This design was run with modified .lib files in place of the original ASAP7 PDK's. Gate delays, capacitances and power were changed (see the excerpt below), so these are not the results of the original ASAP7. The PDK's .lef, .gds and wire RC files are unchanged.

===== config.mk =====
export PLATFORM = asap7
export DESIGN_NAME = sample_widen
export DESIGN_NICKNAME = d
export VERILOG_FILES = /design/src/rtl/sample_widen.sv
export SDC_FILE = /design/constraint.sdc
export NUM_CORES = 1
export LEC_CHECK = 0
export BUFFER_PORTS_ARGS = -buffer_cell BUFx4_ASAP7_75t_R
export CAP_MARGIN = 20
export CORE_MARGIN = 1
export CORE_UTILIZATION = 40
export CORNER = WC
export DETAILED_ROUTE_END_ITERATION = 16
export GPL_ROUTABILITY_DRIVEN = 0
export PLACE_DENSITY = 0.66
export SLEW_MARGIN = 20
export SYNTH_ARGS = -nofsm -noshare
export SYNTH_HDL_FRONTEND = slang
export SYNTH_SLANG_ARGS = --single-unit
export WC_NLDM_LIB_FILES = /design/modified/asap7sc7p5t_AO_RVT_SS_nldm_211120.lib /design/modified/asap7sc7p5t_INVBUF_RVT_SS_nldm_220122.lib /design/modified/asap7sc7p5t_OA_RVT_SS_nldm_211120.lib /design/modified/asap7sc7p5t_SIMPLE_RVT_SS_nldm_211120.lib /design/modified/asap7sc7p5t_SEQ_RVT_SS_nldm_220123.lib

===== constraint.sdc =====
# times in ps, capacitances in fF
create_clock -name clk -period 760 [get_ports clk]
set_input_delay 38 -clock clk [delete_from_list [all_inputs] [get_ports clk]]
set_output_delay 38 -clock clk [all_outputs]
set_load 0.5 [all_outputs]

===== src/rtl/sample_widen.sv =====
// sample_widen: widens signed samples to accumulator format through a show-ahead FIFO with frame tagging.
// Optional DC_REMOVE_EN: subtract a leaky-integrator DC estimate from each stored sample.
`default_nettype none

module sample_widen #(
    parameter int IN_W      = 16,
    parameter int OUT_W     = 32,
    parameter int SHIFT     = 8,
    parameter int DEPTH     = 4,
    parameter int FRAME_LEN = 32,
    parameter int DC_K      = 6
) (
    input  logic                     clk,
    input  logic                     rst,
    input  logic                     en,
    input  logic [IN_W-1:0]          s_data,
    input  logic                     s_valid,
    output logic                     s_ready,
    output logic [OUT_W-1:0]         m_data,
    output logic                     m_valid,
    input  logic                     m_ready,
    output logic                     m_last,
    output logic [$clog2(DEPTH):0]   fill
);

    localparam int AW = $clog2(DEPTH);
    localparam int FW = (FRAME_LEN > 1) ? $clog2(FRAME_LEN) : 1;
    localparam logic [AW:0]   c_full     = (AW+1)'(DEPTH);
    localparam logic [FW-1:0] c_last_idx = FW'(FRAME_LEN - 1);

    logic [OUT_W:0]          r_mem [DEPTH];
    logic [AW-1:0]           r_wr_ptr;
    logic [AW-1:0]           r_rd_ptr;
    logic [AW:0]             r_fill;
    logic [FW-1:0]           r_fidx;

    logic                    w_push;
    logic                    w_pop;
    logic                    w_last_in;
    logic signed [OUT_W-1:0] w_widened;
    logic [OUT_W-1:0]        w_store;

    assign s_ready   = en & ~rst & (r_fill != c_full);
    assign m_valid   = (r_fill != '0);
    assign w_push    = s_valid & s_ready;
    assign w_pop     = m_valid & m_ready;
    assign w_last_in = (r_fidx == c_last_idx);

    assign w_widened = OUT_W'(signed'(s_data)) << SHIFT;

`ifdef DC_REMOVE_EN
    logic signed [OUT_W+DC_K-1:0] r_dc_acc;
    logic signed [OUT_W+DC_K-1:0] w_est;
    logic signed [OUT_W+DC_K-1:0] w_diff;

    // The estimate is taken from the accumulator before this sample's update.
    assign w_est   = r_dc_acc >>> DC_K;
    assign w_diff  = (OUT_W+DC_K)'(w_widened) - w_est;
    assign w_store = w_diff[OUT_W-1:0];

    always_ff @(posedge clk) begin
        if (rst) begin
            r_dc_acc <= '0;
        end else if (w_push) begin
            r_dc_acc <= r_dc_acc + w_diff;
        end
    end
`else
    assign w_store = w_widened;
`endif

    always_ff @(posedge clk) begin
        if (w_push) begin
            r_mem[r_wr_ptr] <= {w_last_in, w_store};
        end
    end

    always_ff @(posedge clk) begin
        if (rst) begin
            r_wr_ptr <= '0;
            r_rd_ptr <= '0;
            r_fill   <= '0;
            r_fidx   <= '0;
        end else begin
            if (w_push) begin
                r_wr_ptr <= r_wr_ptr + 1'b1;
                r_fidx   <= w_last_in ? '0 : r_fidx + 1'b1;
            end
            if (w_pop) begin
                r_rd_ptr <= r_rd_ptr + 1'b1;
            end
            case ({w_push, w_pop})
                2'b10:   r_fill <= r_fill + 1'b1;
                2'b01:   r_fill <= r_fill - 1'b1;
                default: r_fill <= r_fill;
            endcase
        end
    end

    // Stale memory contents are masked so the outputs read zero while empty.
    assign m_data = m_valid ? r_mem[r_rd_ptr][OUT_W-1:0] : '0;
    assign m_last = m_valid & r_mem[r_rd_ptr][OUT_W];
    assign fill   = r_fill;

endmodule

`default_nettype wire


===== asap7_excerpts/config.mk =====
# Excerpt of asap7/config.mk
# The design's config.mk overrides what is set with ?=.
export DONT_USE_CELLS          = *x1p*_ASAP7* *xp*_ASAP7*
export DONT_USE_CELLS          += SDF* ICG*
export MIN_ROUTING_LAYER       ?= M2
export MIN_CLK_ROUTING_LAYER   ?= M4
export MAX_ROUTING_LAYER       ?= M7

===== asap7_excerpts/tech.lef =====
# Excerpt of asap7/lef/asap7_tech_1x_201209.lef
LAYER M2
  TYPE ROUTING ;
  DIRECTION HORIZONTAL ;
  WIDTH 0.018 ;
  PITCH 0.045 0.036 ;
END M2
LAYER M3
  TYPE ROUTING ;
  DIRECTION VERTICAL ;
  PITCH 0.036 ;
  WIDTH 0.018 ;
END M3
LAYER M4
  TYPE ROUTING ;
  DIRECTION HORIZONTAL ;
  PITCH 0.048 ;
  WIDTH 0.024 ;
END M4
LAYER M5
  TYPE ROUTING ;
  DIRECTION VERTICAL ;
  PITCH 0.048 ;
  WIDTH 0.024 ;
END M5
LAYER M6
  TYPE ROUTING ;
  DIRECTION HORIZONTAL ;
  PITCH 0.064 ;
  WIDTH 0.032 ;
END M6
LAYER M7
  TYPE ROUTING ;
  DIRECTION VERTICAL ;
  PITCH 0.064 ;
  WIDTH 0.032 ;
  TYPE ROUTING ;
  DIRECTION VERTICAL ;
END M7
# Excerpt of asap7/lef/asap7sc7p5t_28_R_1x_220121a.lef
SITE asap7sc7p5t
  CLASS CORE ;
  SIZE 0.054 BY 0.270 ;
END asap7sc7p5t

===== asap7_excerpts/setRC.tcl =====
# Excerpt of asap7/setRC.tcl
# kohm/um and fF/um, for estimates until the routed wires are extracted.
set_layer_rc -layer M2 -resistance 4.62311E-02 -capacitance 1.84542E-01
set_layer_rc -layer M3 -resistance 3.63251E-02 -capacitance 1.53955E-01
set_layer_rc -layer M4 -resistance 2.03083E-02 -capacitance 1.89434E-01
set_layer_rc -layer M5 -resistance 1.93005E-02 -capacitance 1.71593E-01
set_layer_rc -layer M6 -resistance 1.18619E-02 -capacitance 1.76146E-01
set_layer_rc -layer M7 -resistance 1.25311E-02 -capacitance 1.47030E-01
set_wire_rc -signal -resistance 3.23151E-02 -capacitance 1.73323E-01
set_wire_rc -clock -resistance 5.13971E-02 -capacitance 1.44549E-01

===== asap7_excerpts/modified/cells.lib =====
/* modified .lib: these are not the original PDK's values */
/* An excerpt, not the whole library; the values are the modified ones that the flow read. Cells:
   for some kinds of gate, the type with the most total area after synthesis (run 1). It also covers
   part of the worst setup path after synthesis (run 1). Some of that path's arcs have their delay
   table, with only the index points near the path's slews and loads. Of an arc's conditions, only
   those that set its delay on the path are kept. The other tables are samples, cut to their first
   index points. All files have the units and conditions of the first. Other cells, attributes and
   tables are omitted. */
/* /design/modified/asap7sc7p5t_AO_RVT_SS_nldm_211120.lib (modified) */
library (asap7sc7p5t_AO_RVT_SS_nldm_211120) {
  delay_model : table_lookup;
  capacitive_load_unit (1,ff);
  leakage_power_unit : "1pW";
  time_unit : "1ps";
  voltage_unit : "1V";
  nom_voltage : 0.63;
  lu_table_template (delay_template_7x7_x1) {
    variable_1 : input_net_transition;
    variable_2 : total_output_net_capacitance;
  }
  cell (AO21x2_ASAP7_75t_R) {
    area : 0.10206;
    leakage_power () {
      value : 806.188;
    }
    pin (Y) {
      direction : output;
      function : "(A1 * A2) + (B)";
      timing () {
        related_pin : "A1";
        timing_sense : positive_unate;
        timing_type : combinational;
        cell_rise (delay_template_7x7_x1) {
          index_1 ("5, 10");
          index_2 ("1.44, 2.88, 5.76");
          values ( \
            "24.3089, 29.0835, 37.4423", \
            "25.3977, 30.1704, 38.5363" \
          );
        }
      }
    }
    pin (A1) {
      direction : input;
      capacitance : 0.571598;
      rise_capacitance : 0.571598;
      fall_capacitance : 0.563907;
    }
    pin (A2) {
      direction : input;
      capacitance : 0.587951;
      rise_capacitance : 0.587951;
      fall_capacitance : 0.587836;
    }
    pin (B) {
      direction : input;
      capacitance : 0.58862;
      rise_capacitance : 0.584453;
      fall_capacitance : 0.58862;
    }
  }
}
/* /design/modified/asap7sc7p5t_INVBUF_RVT_SS_nldm_220122.lib (modified) */
library (asap7sc7p5t_INVBUF_RVT_SS_nldm_211120) {
  lu_table_template (delay_template_7x7_x1) {
    variable_1 : input_net_transition;
    variable_2 : total_output_net_capacitance;
  }
  cell (BUFx2_ASAP7_75t_R) {
    area : 0.0729;
    leakage_power () {
      value : 754.36;
    }
    pin (Y) {
      direction : output;
      function : "A";
      timing () {
        related_pin : "A";
        timing_sense : positive_unate;
        timing_type : combinational;
        cell_rise (delay_template_7x7_x1) {
          index_1 ("10, 20, 40, 80");
          index_2 ("1.44, 2.88, 5.76, 11.52");
          values ( \
            "22.6216, 27.198, 35.4206, 51.5574", \
            "25.7114, 30.2465, 38.5623, 54.6358", \
            "31.5637, 36.1165, 44.44, 60.4413", \
            "40.3284, 45.0094, 53.4419, 69.5561" \
          );
        }
      }
    }
    pin (A) {
      direction : input;
      capacitance : 0.511565;
      rise_capacitance : 0.511565;
      fall_capacitance : 0.511439;
    }
  }
  cell (INVx1_ASAP7_75t_R) {
    area : 0.04374;
    leakage_power () {
      value : 388.937;
    }
    pin (Y) {
      direction : output;
      function : "!A";
      timing () {
        related_pin : "A";
        timing_sense : negative_unate;
        timing_type : combinational;
        cell_rise (delay_template_7x7_x1) {
          index_1 ("5, 10, 20");
          index_2 ("0.72, 1.44");
          values ( \
            "6.35906, 9.35891", \
            "7.49152, 10.5121", \
            "9.7344, 12.8184" \
          );
        }
      }
    }
    pin (A) {
      direction : input;
      capacitance : 0.607704;
      rise_capacitance : 0.607704;
      fall_capacitance : 0.607018;
    }
  }
}
/* /design/modified/asap7sc7p5t_OA_RVT_SS_nldm_211120.lib (modified) */
library (asap7sc7p5t_OA_RVT_SS_nldm_211120) {
  lu_table_template (delay_template_7x7_x1) {
    variable_1 : input_net_transition;
    variable_2 : total_output_net_capacitance;
  }
  power_lut_template (power_template_7x7_x1) {
    variable_1 : input_transition_time;
    variable_2 : total_output_net_capacitance;
  }
  cell (OA211x2_ASAP7_75t_R) {
    area : 0.11664;
    leakage_power () {
      value : 965.23;
    }
    pin (Y) {
      direction : output;
      function : "(A1 * B * C) + (A2 * B * C)";
      internal_power () {
        related_pin : "C";
        when : "(!A1 * A2 * B)";
        rise_power (power_template_7x7_x1) {
          index_1 ("5, 10, 20");
          index_2 ("1.44, 2.88");
          values ( \
            "0.129784, 0.133185", \
            "0.129173, 0.132584", \
            "0.128099, 0.131781" \
          );
        }
      }
    }
    pin (A1) {
      direction : input;
      capacitance : 0.425367;
      rise_capacitance : 0.423051;
      fall_capacitance : 0.425367;
    }
    pin (A2) {
      direction : input;
      capacitance : 0.452519;
      rise_capacitance : 0.452519;
      fall_capacitance : 0.452096;
    }
    pin (B) {
      direction : input;
      capacitance : 0.343045;
      rise_capacitance : 0.343045;
      fall_capacitance : 0.338339;
    }
    pin (C) {
      direction : input;
      capacitance : 0.352647;
      rise_capacitance : 0.352647;
      fall_capacitance : 0.346173;
    }
  }
  cell (OA21x2_ASAP7_75t_R) {
    area : 0.10206;
    pin (Y) {
      direction : output;
      function : "(A1 * B) + (A2 * B)";
      timing () {
        related_pin : "B";
        timing_sense : positive_unate;
        timing_type : combinational;
        when : "(A1 * !A2)";
        cell_rise (delay_template_7x7_x1) {
          index_1 ("20, 40");
          index_2 ("2.88, 5.76");
          values ( \
            "30.3635, 37.8625", \
            "34.0236, 41.5214" \
          );
        }
      }
    }
    pin (A1) {
      direction : input;
      capacitance : 0.482225;
      rise_capacitance : 0.477831;
      fall_capacitance : 0.482225;
    }
    pin (A2) {
      direction : input;
      capacitance : 0.510349;
      rise_capacitance : 0.510349;
      fall_capacitance : 0.509616;
    }
    pin (B) {
      direction : input;
      capacitance : 0.499712;
      rise_capacitance : 0.499712;
      fall_capacitance : 0.494014;
    }
  }
}
/* /design/modified/asap7sc7p5t_SIMPLE_RVT_SS_nldm_211120.lib (modified) */
library (asap7sc7p5t_SIMPLE_RVT_SS_nldm_211120) {
  lu_table_template (delay_template_7x7_x1) {
    variable_1 : input_net_transition;
    variable_2 : total_output_net_capacitance;
  }
  power_lut_template (power_template_7x7_x1) {
    variable_1 : input_transition_time;
    variable_2 : total_output_net_capacitance;
  }
  cell (AND4x1_ASAP7_75t_R) {
    area : 0.10206;
    leakage_power () {
      value : 733.202;
    }
    pin (Y) {
      direction : output;
      function : "(A * B * C * D)";
      timing () {
        related_pin : "A";
        timing_sense : positive_unate;
        timing_type : combinational;
        cell_rise (delay_template_7x7_x1) {
          index_1 ("5, 10, 20");
          index_2 ("0.72, 1.44, 2.88");
          values ( \
            "30.1707, 35.1868, 43.6991", \
            "30.9703, 35.9686, 44.4174", \
            "32.7774, 37.7801, 46.2406" \
          );
        }
      }
      internal_power () {
        related_pin : "D";
        rise_power (power_template_7x7_x1) {
          index_1 ("5, 10, 20");
          index_2 ("0.72, 1.44");
          values ( \
            "0.0573503, 0.0589375", \
            "0.0560567, 0.0574944", \
            "0.0541148, 0.0555749" \
          );
        }
      }
    }
    pin (A) {
      direction : input;
      capacitance : 0.442449;
      rise_capacitance : 0.441922;
      fall_capacitance : 0.442449;
    }
    pin (B) {
      direction : input;
      capacitance : 0.408753;
      rise_capacitance : 0.408753;
      fall_capacitance : 0.401706;
    }
    pin (C) {
      direction : input;
      capacitance : 0.405847;
      rise_capacitance : 0.405847;
      fall_capacitance : 0.397574;
    }
    pin (D) {
      direction : input;
      capacitance : 0.421185;
      rise_capacitance : 0.421185;
      fall_capacitance : 0.411842;
    }
  }
  cell (NAND2x1_ASAP7_75t_R) {
    area : 0.08748;
    leakage_power () {
      value : 662.935;
    }
    pin (Y) {
      direction : output;
      function : "(!A) + (!B)";
    }
    pin (A) {
      direction : input;
      capacitance : 1.01739;
      rise_capacitance : 1.01739;
      fall_capacitance : 0.981662;
    }
    pin (B) {
      direction : input;
      capacitance : 1.01689;
      rise_capacitance : 1.01679;
      fall_capacitance : 1.01689;
    }
  }
  cell (NAND3x1_ASAP7_75t_R) {
    area : 0.16038;
    pin (Y) {
      direction : output;
      function : "(!A) + (!B) + (!C)";
      timing () {
        related_pin : "C";
        timing_sense : negative_unate;
        timing_type : combinational;
        cell_rise (delay_template_7x7_x1) {
          index_1 ("40, 80");
          index_2 ("1.44, 2.88");
          values ( \
            "33.5231, 41.931", \
            "45.4602, 55.2233" \
          );
        }
      }
    }
    pin (A) {
      direction : input;
      capacitance : 1.32583;
      rise_capacitance : 1.32462;
      fall_capacitance : 1.32583;
    }
    pin (B) {
      direction : input;
      capacitance : 1.28822;
      rise_capacitance : 1.28822;
      fall_capacitance : 1.23999;
    }
    pin (C) {
      direction : input;
      capacitance : 1.23121;
      rise_capacitance : 1.23121;
      fall_capacitance : 1.17352;
    }
  }
  cell (NOR2x1_ASAP7_75t_R) {
    area : 0.08748;
    leakage_power () {
      value : 838.569;
    }
    pin (Y) {
      direction : output;
      function : "(!A * !B)";
      timing () {
        related_pin : "A";
        timing_sense : negative_unate;
        timing_type : combinational;
        cell_rise (delay_template_7x7_x1) {
          index_1 ("5, 10");
          index_2 ("0.72, 1.44, 2.88");
          values ( \
            "8.64571, 11.5288, 17.232", \
            "9.65762, 12.5621, 18.2887" \
          );
        }
      }
    }
    pin (A) {
      direction : input;
      capacitance : 1.03423;
      rise_capacitance : 1.0044;
      fall_capacitance : 1.03423;
    }
    pin (B) {
      direction : input;
      capacitance : 1.05122;
      rise_capacitance : 1.05122;
      fall_capacitance : 1.04932;
    }
  }
  cell (OR3x1_ASAP7_75t_R) {
    area : 0.08748;
    leakage_power () {
      value : 420.609;
    }
    pin (Y) {
      direction : output;
      function : "(A) + (B) + (C)";
      timing () {
        related_pin : "A";
        timing_sense : positive_unate;
        timing_type : combinational;
        cell_rise (delay_template_7x7_x1) {
          index_1 ("5, 10, 20");
          index_2 ("0.72, 1.44, 2.88");
          values ( \
            "13.8606, 17.3719, 24.1005", \
            "15.1171, 18.6458, 25.406", \
            "17.623, 21.1329, 27.8163" \
          );
        }
      }
    }
    pin (A) {
      direction : input;
      capacitance : 0.664507;
      rise_capacitance : 0.664507;
      fall_capacitance : 0.663611;
    }
    pin (B) {
      direction : input;
      capacitance : 0.618193;
      rise_capacitance : 0.610214;
      fall_capacitance : 0.618193;
    }
    pin (C) {
      direction : input;
      capacitance : 0.618823;
      rise_capacitance : 0.608013;
      fall_capacitance : 0.618823;
    }
  }
  cell (TIELOx1_ASAP7_75t_R) {
    area : 0.04374;
    leakage_power () {
      value : 0.875909;
    }
    pin (L) {
      direction : output;
      function : "0";
    }
  }
  cell (XNOR2x2_ASAP7_75t_R) {
    area : 0.16038;
    leakage_power () {
      value : 1672.78;
    }
    pin (Y) {
      direction : output;
      function : "(A * B) + (!A * !B)";
      timing () {
        related_pin : "A";
        timing_sense : positive_unate;
        timing_type : combinational;
        when : "B";
        cell_rise (delay_template_7x7_x1) {
          index_1 ("5, 10");
          index_2 ("1.44, 2.88, 5.76");
          values ( \
            "19.6578, 23.2857, 29.554", \
            "20.4736, 24.1027, 30.3717" \
          );
        }
      }
    }
    pin (A) {
      direction : input;
      capacitance : 0.902191;
      rise_capacitance : 0.901377;
      fall_capacitance : 0.902191;
    }
    pin (B) {
      direction : input;
      capacitance : 0.858791;
      rise_capacitance : 0.858791;
      fall_capacitance : 0.773648;
    }
  }
}
/* /design/modified/asap7sc7p5t_SEQ_RVT_SS_nldm_220123.lib (modified) */
library (asap7sc7p5t_SEQ_RVT_SS_nldm_220123) {
  lu_table_template (delay_template_7x7) {
    variable_1 : input_net_transition;
    variable_2 : total_output_net_capacitance;
  }
  power_lut_template (passive_power_template_7x1) {
    variable_1 : input_transition_time;
  }
  cell (DFFHQNx1_ASAP7_75t_R) {
    area : 0.2916;
    leakage_power () {
      value : 1322.26;
    }
    pin (QN) {
      direction : output;
      function : "IQN";
      timing () {
        related_pin : "CLK";
        timing_sense : non_unate;
        timing_type : rising_edge;
        cell_fall (delay_template_7x7) {
          index_1 ("5, 10, 20");
          index_2 ("1.44, 2.88, 5.76");
          values ( \
            "73.3889, 85.8129, 103.901", \
            "75.1071, 87.5435, 105.636", \
            "78.545, 90.9724, 109.072" \
          );
        }
      }
    }
    pin (CLK) {
      direction : input;
      capacitance : 0.352844;
      rise_capacitance : 0.352788;
      fall_capacitance : 0.352844;
      internal_power () {
        when : "(!D * !QN)";
        fall_power (passive_power_template_7x1) {
          index_1 ("5, 10, 20");
          values ( \
            "0.306885, 0.305455, 0.302669" \
          );
        }
      }
    }
    pin (D) {
      direction : input;
      capacitance : 0.414534;
      rise_capacitance : 0.414534;
      fall_capacitance : 0.409739;
    }
    ff (IQN,IQNN) {
      clocked_on : "CLK";
      next_state : "!D";
    }
  }
}

Results with the modified .lib:
* Word-level counts from Yosys, hierarchy flattened
Memories as Yosys holds them, arrays and structs flattened. A register that Yosys moved wholly into a read port is not among the register bits.
Index checks and enable logic that the tools add are counted.
** Storage, ports and cells
- Flip-flop bits (word level) :: 12
- Bits in latches :: 0
- RAM bits :: 100
- Memory bits (read-only) :: 0
- Bits of input ports :: 21
- Logic and storage cells :: 29
- Memories kept :: 1
** Memory list
- r_mem :: depth 4, bits a word 25, read ports 1, clocked after memory_dff 1, write ports 1, RTL line 31 : logic [OUT_W:0] r_mem [DEPTH];
** Cells by class
- $add $sub $neg :: 5
- $mul :: 0
- Div/mod/pow operators :: 0
- Order comparisons :: 0
- Equal/unequal tests :: 4
- Shifts and indexed selects :: 0
- Multiplexer cells :: 7
- Bitwise operators :: 6
- Reductions and logical operators :: 2
** Operator list (count)
- two-way mux 32 bit :: 1
- one-hot mux 3 bit (2 select lines) :: 1
- adder 5 x 1 -> 5 bit, second input constant :: 1
- bitwise AND 1 bit :: 5
- == test 5 bit, second input constant :: 1
- two-way mux 5 bit :: 1
- adder 2 x 1 -> 2 bit, second input constant :: 2
- two-way mux 2 bit :: 2
- adder 3 x 1 -> 3 bit, second input constant :: 1
- inequality test 3 bit, second input constant :: 1
- nonzero test 3 bit :: 1
- subtractor 3 x 1 -> 3 bit, second input constant :: 1
- == test 2 x 1 -> 1 bit, second input constant :: 1
- == test 2 bit, second input constant :: 1
- two-way mux 1 bit :: 2
- nonzero test 2 bit :: 1
- inverter 1 bit :: 1

* Longest topological paths before layout
Gate-level depths: netlist (run 1).
- Depth in word-level cells :: 6
- Depth in mapped cells :: 8
- Mapped depth without buffers :: 4

* Least setup slack after synthesis (run 1)
No wires, ideal clock.
- Path kind :: register to output
- From :: register r_fill[1], in the netlist fill[1]
- To :: output m_data[24]
- Data arrival time :: 285.8 ps
- Required time :: 722.0 ps
- Setup slack :: 436.2 ps
- Stages on the path, launching flop included :: 6
- Cell sequence :: DFFHQNx1 > NAND3x1 > BUFx2 > BUFx2 > OA21x2 > BUFx2
** On the way
- Cells in the longest elaborated chain, start to end :: 2
** Ends and longest elaborated chain
- from (decl) :: RTL line 34 : logic [AW:0] r_fill;
- from (signal assigned) :: RTL line 93 : 2'b10: r_fill <= r_fill + 1'b1;
- from (signal assigned) :: RTL line 94 : 2'b01: r_fill <= r_fill - 1'b1;
- from (signal assigned) :: RTL line 95 : default: r_fill <= r_fill;
- nonzero test 3 bit :: RTL line 44 : assign m_valid = (r_fill != '0);
- via m_valid :: RTL line 20 : output logic m_valid,
- two-way mux 32 bit :: RTL line 101 : assign m_data = m_valid ? r_mem[r_rd_ptr][OUT_W-1:0] : '0;
- to (decl) :: RTL line 19 : output logic [OUT_W-1:0] m_data,
The timed path passes the listed nets, and every way through them passes these cells.

* Use of the excerpt's cells after synthesis (run 1)
** Instances and area
- DFFHQNx1 :: count 82, area of all instances 23.911 µm²
- AND4x1 :: count 69, area of all instances 7.042 µm²
- OA211x2 :: count 36, area of all instances 4.199 µm²
- AO21x2 :: count 39, area of all instances 3.980 µm²
- BUFx2 :: count 54, area of all instances 3.937 µm²
- INVx1 :: count 79, area of all instances 3.455 µm²
- NAND2x1 :: count 37, area of all instances 3.237 µm²
- OA21x2 :: count 19, area of all instances 1.939 µm²
- NOR2x1 :: count 7, area of all instances 0.612 µm²
- OR3x1 :: count 6, area of all instances 0.525 µm²
- NAND3x1 :: count 1, area of all instances 0.160 µm²
- XNOR2x2 :: count 1, area of all instances 0.160 µm²
- TIELOx1 :: count 1, area of all instances 0.044 µm²
- types not in the excerpt (15) :: count 80, area of all instances 8.456 µm²
- total :: count 511, area of all instances 61.659 µm²

* Worst setup path after synthesis (run 1), arc by arc
No wires, ideal clock.
** Start of the path
- Path kind :: register to output
- Clock arrival at the launching flip-flop :: 0.0 ps
** Arc by arc
- DFFHQNx1 :: arc CLK -> QN, transitions rise -> fall, input slew 0.0 ps, fanout 5, load 3.98 fF, arc delay 91.0 ps, arrival at the output 91.0 ps
- NAND3x1 :: arc C -> Y, transitions fall -> rise, input slew 61.9 ps, fanout 3, load 2.02 fF, arc delay 43.7 ps, arrival at the output 134.7 ps
- BUFx2 :: arc A -> Y, transitions rise -> rise, input slew 49.8 ps, fanout 10, load 5.49 fF, arc delay 45.9 ps, arrival at the output 180.6 ps
- BUFx2 :: arc A -> Y, transitions rise -> rise, input slew 38.7 ps, fanout 10, load 5.00 fF, arc delay 41.8 ps, arrival at the output 222.4 ps
- OA21x2 :: arc B -> Y, transitions rise -> rise, input slew 35.5 ps, fanout 9, load 4.59 fF, arc delay 37.7 ps, arrival at the output 260.1 ps
- BUFx2 :: arc A -> Y, transitions rise -> rise, input slew 30.1 ps, fanout 1, load 0.50 fF, arc delay 25.7 ps, arrival at the output 285.8 ps
** End of the path
- Data arrival time :: 285.8 ps
- Required time :: 722.0 ps
- Setup slack :: 436.2 ps

Results with the modified .lib:
==> results of run 1 <==
-- sequential cells by signal (all words and copies together), names as in the netlist, named ones only --
register and cells:
r_rd_ptr 2, fill 3, r_fidx 5, r_wr_ptr 2
r_mem 68
-- area by class of cell --
class	instances	share of cell area [%]
repair buffers	60	9.59
well taps	90	3.88
flip-flops and latches	82	35.4
tie cells	8	0.517
clock buffers	13	2.39
inverters	80	5.22
clock inverters	3	0.323
multi-input cells	283	42.7
-- path summary, 6_finish.rpt --
kind / from / end / slack (ps) / cells after the start
max reg2reg: fill[0] / r_mem[1][1] / 392 / 5
max: flip-flop / m_data[19] / 228 / 5
min: s_data[15] / r_mem[2][23] / 6 / 3
min reg2reg: r_mem[3][24] / r_mem[3][24] / 72 / 1
-- per-layer routing --
metal,vias to the layer above,global-route usage (%),wire length (um)
M5,0,2.37,34
M6,0,0,0
M4,49,2.27,101
M2,2349,17.3,505
M3,231,14.9,622
M1,1758,-,-
M7,-,0,0
-- through the flow --
stage | utilization, % | cell area [um2] | hold slack [ps] | power (mW)
finish | 45.0 | 67.6 | 6.28 | 0.177
global route | 45.0 | 67.6 | 0.901 | 0.183
CTS | 44.6 | 67.0 | 0.946 | 0.177
global placement | 43.0 | 64.6 | 70.0 | 0.119
detailed placement | 43.3 | 65.1 | 70.1 | 0.119
floorplan | - | 62.0 | 51.5 | 0.114
-- power groups by stage --
stage	Combinational, mW	Clock (mW)	Sequential (mW)
2_1_floorplan	0.0255	0	0.0884
3_3_place_gp	0.0295	0	0.0895
3_5_place_dp	0.0300	0	0.0895
4_1_cts	0.0304	0.0592	0.0870
5_1_grt	0.0331	0.0625	0.0876
6_report	0.0309	0.0589	0.0869
-- repair_timing --
| action | CTS | global route |
|---|---|---|
| setup buffers | 0 | 0 |
| hold buffers | 1 | 1 |
| endpoints found under the hold margin | 2 | 2 |
-- cell families (layout without fill, tap and decap cells) --
family | after synthesis | in the layout | share of synthesized area (%)
simple gates | 146 | 146 | 23.1
compound gates | 136 | 136 | 23.5
flops | 82 | 82 | 38.8
other cells | 1 | 8 | 0.0709
buf+inv | 145 | 156 | 14.3
xor+xnor | 1 | 1 | 0.260
-- worst register-to-register path: cells and delay by family (launching register included) --
| kind | cells | stage delay, ps |
|---|---|---|
| buffers and inverters | 1 | 55 |
| AND/OR/NAND/NOR | 3 | 154 |
| flip-flops | 1 | 123 |
| AO/OA/AOI/OAI | 1 | 20 |
-- cell usage in the layout, fill, tap and decap left out --
cell type | Yosys | layout
AND2x2_ASAP7_75t_R | 5 | 5
AND3x1_ASAP7_75t_R | 10 | 10
AND4x1_ASAP7_75t_R | 69 | 69
AND5x1_ASAP7_75t_R | 1 | 1
AO21x1_ASAP7_75t_R | 30 | 30
AO21x2_ASAP7_75t_R | 39 | 39
AO31x2_ASAP7_75t_R | 3 | 3
AOI21x1_ASAP7_75t_R | 8 | 8
BUFx12_ASAP7_75t_R | 0 | 1
BUFx12f_ASAP7_75t_R | 0 | 2
BUFx2_ASAP7_75t_R | 54 | 3
BUFx4_ASAP7_75t_R | 0 | 59
BUFx4f_ASAP7_75t_R | 0 | 1
BUFx5_ASAP7_75t_R | 0 | 1
BUFx6f_ASAP7_75t_R | 7 | 6
DFFHQNx1_ASAP7_75t_R | 82 | 81
DFFHQNx3_ASAP7_75t_R | 0 | 1
INVx1_ASAP7_75t_R | 79 | 79
INVx3_ASAP7_75t_R | 1 | 4
NAND2x1_ASAP7_75t_R | 37 | 37
NAND3x1_ASAP7_75t_R | 1 | 1
NOR2x1_ASAP7_75t_R | 7 | 7
NOR3x1_ASAP7_75t_R | 2 | 2
OA211x2_ASAP7_75t_R | 36 | 36
OA21x2_ASAP7_75t_R | 19 | 19
OAI21x1_ASAP7_75t_R | 1 | 1
OR2x2_ASAP7_75t_R | 1 | 1
OR3x1_ASAP7_75t_R | 6 | 6
OR3x2_ASAP7_75t_R | 1 | 1
OR4x2_ASAP7_75t_R | 4 | 4
OR5x1_ASAP7_75t_R | 2 | 2
TIELOx1_ASAP7_75t_R | 1 | 8
XNOR2x2_ASAP7_75t_R | 1 | 1
==> flow_metrics.py, run 1 <==
metrics = {
    "run_status": {
        "status": "finished, final reports clean",
    },
    "critical_path": {
        "cp.buffers_inverters": 2,
        "crit_slowest_cell": "DFFHQNx3_ASAP7_75t_R",
        "critPathArrivalTime_ps": 494,
        "critical_path.endpoint_type": "output pin",
        "slowest_delay_ps": 196,
        "worst_path_required_time_ps": 722,
        "crit_fanout": 53,
        "critical_path_start_type": "flip-flop",
        "critical_path.cell_chain": "BUFx2, NAND2x1, OA211x2, OA21x2, BUFx4",
        "worstSetupPathType": "flip-flop to output pin",
        "path_delay_family": "flip-flops",
    },
    "routing": {
        "routed_via_density": 7.09,
        "ant_nets": 0,
        "totalWireLength_um": 1260,
        "routed-via-count": 4387,
        "detail_route.drc_violations": 0,
        "post_drt_wl_per_cell_um": 2.04,
        "dr.first_iter.drc_count": 160,
        "drt_pass1_iterations": 4,
    },
    "synth": {
        "ys_ff_latch": 82,
        "synthTopCellsByCount": "82 x DFFHQNx1_ASAP7_75t_R, 79 x INVx1_ASAP7_75t_R, 69 x AND4x1_ASAP7_75t_R",
        "post_synth_instance_area_um2": 61.7,
        "synth_cells": 511,
        "avgSynthCellArea_um2": 0.121,
        "portion_of_the_post_synthesis_area_used_by_sequential_elements_pct": 38.8,
        "synth.lib_cells_used.distinct": 28,
        "yosys-top-cells-area": "DFFHQNx1_ASAP7_75t_R 39%, AND4x1_ASAP7_75t_R 11%, OA211x2_ASAP7_75t_R 6.8%",
        "synth_top_flop_cell": "DFFHQNx1_ASAP7_75t_R",
        "yosys_warnings": 1,
        "synth.largest_area_cell": "DFFHQNx1_ASAP7_75t_R",
        "yosysMostFrequentCell": "DFFHQNx1_ASAP7_75t_R",
        "yosys.area.top_type_share_pct": 38.8,
        "share_of_async_settable_or_async_resettable_flops_after_synthesis_pct": 0,
    },
    "clocking": {
        "clk_root_buffer_cell": "BUFx4_ASAP7_75t_R",
        "tritoncts_num_sinks": 82,
        "tritoncts": "built",
        "clock_edge_transition_at_the_registers_on_the_reported_setup_and_hold_paths_ps": 31,
        "clk_path_buf_depth": 2,
        "postCtsResizedCells": 0,
        "worst_skew_pair.late_latency_ps": 77,
        "cts_buffer_count": 9,
        "h-tree-depth": 3,
    },
    "global_route": {
        "grt_usage_pct": 7.55,
        "via_count_of_the_first_global_routing_pass": 3989,
        "globalRoute.totalOverflow": 0,
        "maximum_number_of_pins_on_one_net_before_global_route_repair": 54,
        "grt_pass1_wl_um": 2020,
    },
    "pwr": {
        "worst_ir_drop_vdd_mv": 0.720,
        "net-switching-power_uw": 52.4,
        "power_frac_seq_pct": 49.2,
        "pleak_nw": 411,
        "internal_power_uw": 124,
        "sw_frac_of_total_pct": 29.7,
        "pwr-share-clk_pct": 33.3,
        "power_frac_comb_pct": 17.5,
        "power.density_cell_area_mw_per_mm2": 2610,
    },
    "place": {
        "place_hpwl_um": 784,
        "port_buffers": 50,
        "dpl_worst_slack_ps": 317,
        "inst_count_dp": 597,
    },
    "cells_and_area": {
        "n_fill_cell": 792,
        "syn2layout_area_growth_pct": 9.69,
        "seqCellArea_um2": 23.9,
        "final_nets": 545,
        "final_layout_size_suffix_gt1_share_pct": 35.3,
        "final_cell_count_no_fill": 619,
        "diodes": 0,
        "multi_input_comb_area_um2": 28.9,
    },
    "timing": {
        "setup_viol_count_final": 0,
        "tightest_slew_ps": 241,
        "final_hold_violating_endpoints": 0,
        "finalSetupTns_ps": 0,
        "timing_max_transition_violations_final": 0,
        "grt_setup_unrepaired": "false",
        "period_needed_ps": 532,
        "clock_skew_ps": 4.03,
        "crit_path_setup_slack_layout_ps": 228,
        "timing.max_slew.rel_slack_pct": 24.6,
        "finalCritPeriodShare_pct": 70.0,
        "max_clock_freq_mhz": 1880,
    },
    "floorplanning": {
        "die_height_um": 14.4,
        "core_area_um2": 150,
        "placement_rows": 45,
        "design.portCount": 59,
        "die_wd_um": 14.4,
        "floorplan.die_area_um2": 208,
        "start_util_pct": 41.0,
    },
    "run": {
        "cap_violations": 0,
    },
    "worst_hold_path": {
        "worst_hold_path_type": "input port to flip-flop",
    },
}
(Power assumes the default switching activity.)
==> run 2, diff against run 1 <==
- clock period: 760 -> 510 ps (I/O delays scaled with it)
Results with the modified .lib:
==> run 2 against run 1 <==
Net effect:
- utilization increased by 0.18 points
- sequential power increased by 48%
- clock skew increased by 0.83 ps
- clock power increased by 20%
- register-to-register slack got worse by 270 ps
- count of clock-buffer cells in the layout decreased by 2
- worst setup slack got worse by 170 ps
- final cell count increased by 2.7%
- die area unchanged
- routed wire length decreased by 0.32%
- design area increased by 0.41%
- critical path depth decreased by 1
- critical path type unchanged
- largest cell class unchanged
==> flow_metrics.py, run 2 (synthesis results as in run 1) <==
metrics = {
    "timing": {
        "max_clock_freq_mhz": 2220,
        "finalSetupTns_ps": 0,
        "tightest_slew_ps": 225,
        "finalCritPeriodShare_pct": 88.2,
        "crit_path_setup_slack_layout_ps": 60.2,
        "clock_skew_ps": 4.86,
        "grt_setup_unrepaired": "false",
        "final_hold_violating_endpoints": 0,
        "period_needed_ps": 450,
        "setup_viol_count_final": 0,
        "timing.hold.ws_ps": 6.33,
        "timing_max_transition_violations_final": 0,
        "timing.max_slew.rel_slack_pct": 29.7,
    },
    "cells_and_area": {
        "layout.cells.most_common": "DFFHQNx1_ASAP7_75t_R",
        "layout_common_cells": "81 x DFFHQNx1_ASAP7_75t_R, 80 x INVx1_ASAP7_75t_R, 69 x AND4x1_ASAP7_75t_R, 59 x BUFx4_ASAP7_75t_R, 39 x AO21x2_ASAP7_75t_R",
        "final_nets": 562,
        "regMostFlops": "r_mem",
        "diodes": 0,
        "syn2layout_area_growth_pct": 10.1,
        "final_layout_size_suffix_gt1_share_pct": 37.2,
        "final_cell_count_no_fill": 636,
        "largest_register_ffs": 68,
    },
    "routing": {
        "post_drt_wl_per_cell_um": 1.98,
        "detail_route.drc_violations": 0,
        "routed_via_density": 7.03,
        "routed-via-count": 4473,
        "dr.first_iter.drc_count": 127,
        "totalWireLength_um": 1260,
        "ant_nets": 0,
        "drt_pass1_iterations": 4,
    },
    "worst_hold_path": {
        "worst_hold_path_type": "input port to flip-flop",
    },
    "clocking": {
        "clk_root_buffer_cell": "BUFx4_ASAP7_75t_R",
        "worst_skew_pair.late_latency_ps": 77,
        "postCtsResizedCells": 0,
        "tritoncts_num_sinks": 82,
        "clk_path_buf_depth": 2,
        "clock_edge_transition_at_the_registers_on_the_reported_setup_and_hold_paths_ps": 28,
        "tritoncts": "built",
        "cts-hold-fix-buffers": 20,
        "postCtsSetupBuffers": 0,
        "cts_buffer_count": 9,
        "h-tree-depth": 3,
    },
    "place": {
        "place_hpwl_um": 785,
        "port_buffers": 50,
        "dpl_worst_slack_ps": 118,
        "inst_count_dp": 600,
    },
    "floorplanning": {
        "design.portCount": 59,
        "start_util_pct": 41.0,
        "floorplan.die_area_um2": 208,
        "die_wd_um": 14.4,
        "die_height_um": 14.4,
        "placement_rows": 45,
        "core_area_um2": 150,
    },
    "critical_path": {
        "worst_path_required_time_ps": 485,
        "setup_slack_reg_to_reg_ps": 117,
        "worstSetupPathType": "flip-flop to output pin",
        "crit_fanout": 11,
        "critical_path.endpoint_type": "output pin",
        "critPathArrivalTime_ps": 424,
        "critical_path_start_type": "flip-flop",
    },
    "global_route": {
        "globalRoute.totalOverflow": 0,
        "via_count_of_the_first_global_routing_pass": 4211,
        "grt_pass1_wl_um": 2000,
        "grt_usage_pct": 7.51,
        "maximum_number_of_pins_on_one_net_before_global_route_repair": 80,
    },
    "pwr": {
        "power_frac_comb_pct": 19.1,
        "power.density_cell_area_mw_per_mm2": 3640,
        "sw_frac_of_total_pct": 30.6,
        "pleak_nw": 405,
        "power_total_uw": 247,
        "worst_ir_drop_vdd_mv": 0.926,
        "power_frac_seq_pct": 52.3,
        "net-switching-power_uw": 75.8,
        "pwr-share-clk_pct": 28.6,
        "internal_power_uw": 171,
    },
    "run_status": {
        "status": "finished, final reports clean",
    },
    "run": {
        "cap_violations": 0,
    },
}
==> run 2: layer usage <==
| layer | global-route usage, % | up-vias | wire length, um |
|---|---|---|---|
| M7 | 0 | - | 0 |
| M6 | 0 | 0 | 0 |
| M5 | 2.94 | 0 | 46 |
| M4 | 2.05 | 56 | 113 |
| M3 | 15.4 | 261 | 616 |
| M2 | 16.1 | 2364 | 482 |
| M1 | - | 1792 | - |
==> run 2: layout make-up <==
class,instances,area [um2]
Clock buffer,11,1.06
Clock inverter,5,0.306
Fill cell,762,82.3
Inverter,80,3.53
Multi-Input combinational cell,283,28.9
Sequential cell,82,23.9
Tap cell,90,2.62
Tie cell,8,0.350
Timing Repair Buffer,77,7.23
==> run 2: metrics by stage <==
stage / utilization, % / area, um2
final: 45.2 / 67.9
after global routing: 45.2 / 67.9
after CTS: 45.2 / 67.9
after detailed placement: 43.3 / 65.1
after global placement: 43.3 / 65.1
after floorplan: - / 62.0
==> run 2: power groups by stage <==
stage / Clock, mW / Combinational, mW / Sequential [mW]
global placement: 0 / 0.0444 / 0.133
global route: 0.0768 / 0.0504 / 0.130
floorplan: 0 / 0.0379 / 0.132
detailed placement: 0 / 0.0450 / 0.133
CTS: 0.0721 / 0.0472 / 0.129
finish: 0.0707 / 0.0473 / 0.129
==> run 2: worst paths after layout <==
path	startpoint	depth (start not counted)	to
worst min register to register	r_mem[3][24]	1	r_mem[3][24]
worst max register to register	fill[0]	5	r_mem[0][6]
worst min-delay path	rst	4	r_fidx[4]
worst max-delay path	fill[0]	4	m_data[17]
==> run 2: critical path: stages, from the launching register on <==
cell	delay (ps)
DFFHQNx1_ASAP7_75t_R	121
NAND3x1_ASAP7_75t_R	93
BUFx2_ASAP7_75t_R	70
OA21x2_ASAP7_75t_R	32
BUFx4_ASAP7_75t_R	27
==> run 3, diff against run 2 <==
- ABC_AREA: unset -> 1
- PLACE_DENSITY: 0.66 -> 0.67
Results with the modified .lib:
==> run 3 against run 2 <==
Net effect:
- routed wire length shrank 22%
- critical endpoint is now m_data[31]
- critical path type unchanged
- clock power grew 18%
- utilization grew 2.7 points
- largest power group unchanged
==> flow_metrics.py, run 3 <==
metrics = {
    "routing": {
        "dr.first_iter.drc_count": 69,
        "detailed_routing_wirelength_on_m2_um": 424,
        "routed_wire_length_on_m3_um": 459,
        "routed_via_density": 6.28,
        "top_metal_used": "M5",
        "post_drt_wl_per_cell_um": 1.65,
        "totalWireLength_um": 988,
        "m4_layer_wire_length_in_the_routed_design_um": 67,
        "routed-via-count": 3768,
        "drt_pass1_iterations": 3,
        "ant_nets": 0,
        "detail_route.drc_violations": 0,
    },
    "critical_path": {
        "critPathMostFrequentCell": "AO21x1_ASAP7_75t_R",
        "critPathArrivalTime_ps": 416,
        "crit_slowest_cell": "DFFHQNx2_ASAP7_75t_R",
        "crit_fanout": 34,
        "path_delay_family": "buffers and inverters",
        "critical_path.endpoint_type": "output pin",
        "r2r-start": "fill[1]",
        "cp.buffers_inverters": 2,
        "critical_path.cell_chain": "BUFx2, AO21x1, AO21x1, AOI21x1, BUFx4",
        "critical_path_start_type": "flip-flop",
        "worstSetupPathType": "flip-flop to output pin",
        "setup_slack_reg_to_reg_ps": 75,
        "worst_path_required_time_ps": 485,
        "slowest_delay_ps": 89,
    },
    "synth": {
        "post_synth_instance_area_um2": 55.6,
        "synth_top_flop_cell": "DFFHQNx1_ASAP7_75t_R",
        "yosysMostFrequentCell": "AO21x1_ASAP7_75t_R",
        "synth.lib_cells_used.distinct": 21,
        "avgSynthCellArea_um2": 0.127,
        "ys_ff_latch": 82,
        "synth_cells": 439,
        "synth.largest_area_cell": "DFFHQNx1_ASAP7_75t_R",
        "portion_of_the_post_synthesis_area_used_by_sequential_elements_pct": 43.0,
        "synthTopCellsByCount": "124 x AO21x1_ASAP7_75t_R, 82 x DFFHQNx1_ASAP7_75t_R, 61 x NOR2x1_ASAP7_75t_R",
        "yosys-top-cells-area": "DFFHQNx1_ASAP7_75t_R 43%, AO21x1_ASAP7_75t_R 20%, NOR2x1_ASAP7_75t_R 9.6%",
        "yosys.area.top_type_share_pct": 43.0,
        "yosys_warnings": 1,
        "share_of_async_settable_or_async_resettable_flops_after_synthesis_pct": 0,
    },
    "cells_and_area": {
        "n_fill_cell": 692,
        "final_cell_count_no_fill": 600,
        "largest_register_ffs": 68,
        "multi_input_comb_area_um2": 26.6,
        "regMostFlops": "r_mem",
        "final_nets": 530,
        "syn2layout_area_growth_pct": 17.2,
        "seqCellArea_um2": 23.9,
        "layout_common_cells": "124 x AO21x1_ASAP7_75t_R, 81 x DFFHQNx1_ASAP7_75t_R, 61 x NOR2x1_ASAP7_75t_R, 59 x BUFx4_ASAP7_75t_R, 44 x BUFx2_ASAP7_75t_R",
        "layout.cells.most_common": "AO21x1_ASAP7_75t_R",
        "final_layout_size_suffix_gt1_share_pct": 24.5,
        "final_util_pct": 47.9,
        "diodes": 0,
    },
    "pwr": {
        "worst_ir_drop_vdd_mv": 1.77,
        "pleak_nw": 339,
        "power.density_cell_area_mw_per_mm2": 6030,
    },
    "worst_hold_path": {
        "hold_start": "s_data[12]",
        "worst_hold_path_type": "input port to flip-flop",
    },
    "global_route": {
        "maximum_number_of_pins_on_one_net_before_global_route_repair": 35,
        "grt_usage_pct": 6.63,
        "grt_pass1_wl_um": 1640,
        "via_count_of_the_first_global_routing_pass": 3526,
        "globalRoute.totalOverflow": 0,
    },
    "timing": {
        "final_hold_violating_endpoints": 0,
        "finalSetupTns_ps": 0,
        "timing.max_slew.rel_slack_pct": 43.8,
        "setup_viol_count_final": 0,
        "tightest_slew_ps": 180,
        "max_clock_freq_mhz": 2260,
        "finalCritPeriodShare_pct": 86.6,
        "timing_max_transition_violations_final": 0,
        "grt_setup_unrepaired": "false",
        "clock_skew_ps": 5.32,
        "period_needed_ps": 442,
    },
    "place": {
        "place_hpwl_um": 674,
        "inst_count_dp": 549,
        "port_buffers": 50,
    },
    "clocking": {
        "tritoncts_num_sinks": 82,
        "h-tree-depth": 3,
        "clk_root_buffer_cell": "BUFx4_ASAP7_75t_R",
        "tritoncts": "built",
        "cts-hold-fix-buffers": 24,
        "postCtsSetupBuffers": 0,
        "clock_edge_transition_at_the_registers_on_the_reported_setup_and_hold_paths_ps": 28,
        "worst_skew_pair.late_latency_ps": 77,
        "clk_path_buf_depth": 2,
        "cts_buffer_count": 9,
        "postCtsResizedCells": 0,
    },
    "floorplanning": {
        "die_wd_um": 13.8,
        "core_area_um2": 136,
        "design.portCount": 59,
        "placement_rows": 43,
        "die_height_um": 13.8,
        "floorplan.die_area_um2": 190,
        "start_util_pct": 40.9,
    },
    "run": {
        "cap_violations": 0,
    },
    "run_status": {
        "status": "finished, final reports clean",
    },
}
-- run 3: cell count changes in the layout (fill, tap and decap cells not counted), sizes merged, moves of 15 or more --
cell,before,now
OAI21,1,30
AOI21,8,29
NOR2,7,64
INV,85,38
OA211,36,0
BUF,88,109
AND4,69,0
AO21,69,124
NAND2,37,12
OA21,19,4
-- run 3: report_power, final --
group	switching, mW	total [mW]	internal [mW]	leakage [nW]
clock network	0.0416	0.0835	0.0419	12.2
registers	0.0201	0.155	0.135	108
logic	0.0787	0.154	0.0752	219
-- run 3: layout make-up --
class	instances	share of cell area, %
Clock inverter	1	0.0895
Tap cell	86	3.85
Tie cell	8	0.537
Timing Repair Buffer	94	12.8
Clock buffer	15	2.66
Multi-Input combinational cell	277	40.8
Sequential cell	82	36.7
Inverter	37	2.55
-- run 3: path summary, 6_finish.rpt --
path                       end  cells after the start
hold / removal    r_mem[2][12]                      3
setup / recovery    m_data[31]                      5
hold reg to reg    r_mem[3][3]                      1
setup reg to reg   r_mem[3][5]                      9
-- run 3: cell families (layout without fill, tap and decap cells) --
| logic type | after synthesis | in the layout | synth area share [%] |
|---|---|---|---|
| simple gates | 89 | 89 | 14.9 |
| compound gates | 187 | 187 | 32.6 |
| other cells | 1 | 8 | 0.0787 |
| xor+xnor | 1 | 1 | 0.288 |
| flops | 82 | 82 | 43.0 |
| buf+inv | 79 | 147 | 9.10 |
-- run 3: stage by stage --
stage | cell area, um2 | hold slack (ps) | setup slack, ps | total power, mW
2_1_floorplan | 55.9 | 26.9 | 159 | 0.264
3_3_place_gp | 60.8 | 63.3 | 83.9 | 0.309
3_5_place_dp | 60.8 | 63.8 | 74.0 | 0.311
4_1_cts | 64.4 | 0.0397 | 64.1 | 0.396
5_1_grt | 65.2 | 0.567 | 48.0 | 0.412
6_report | 65.2 | 6.49 | 68.2 | 0.393
-- run 3: layer usage --
layer | global-route usage (%) | up-vias
M7 | 0 | -
M6 | 0 | 0
M5 | 2.64 | 0
M4 | 2.15 | 45
M3 | 12.6 | 163
M2 | 15.1 | 1992
M1 | - | 1568
-- run 3: worst min-delay path, cell delays in order --
cell	delay, ps
BUFx2_ASAP7_75t_R	20
BUFx4_ASAP7_75t_R	33
AO21x1_ASAP7_75t_R	25
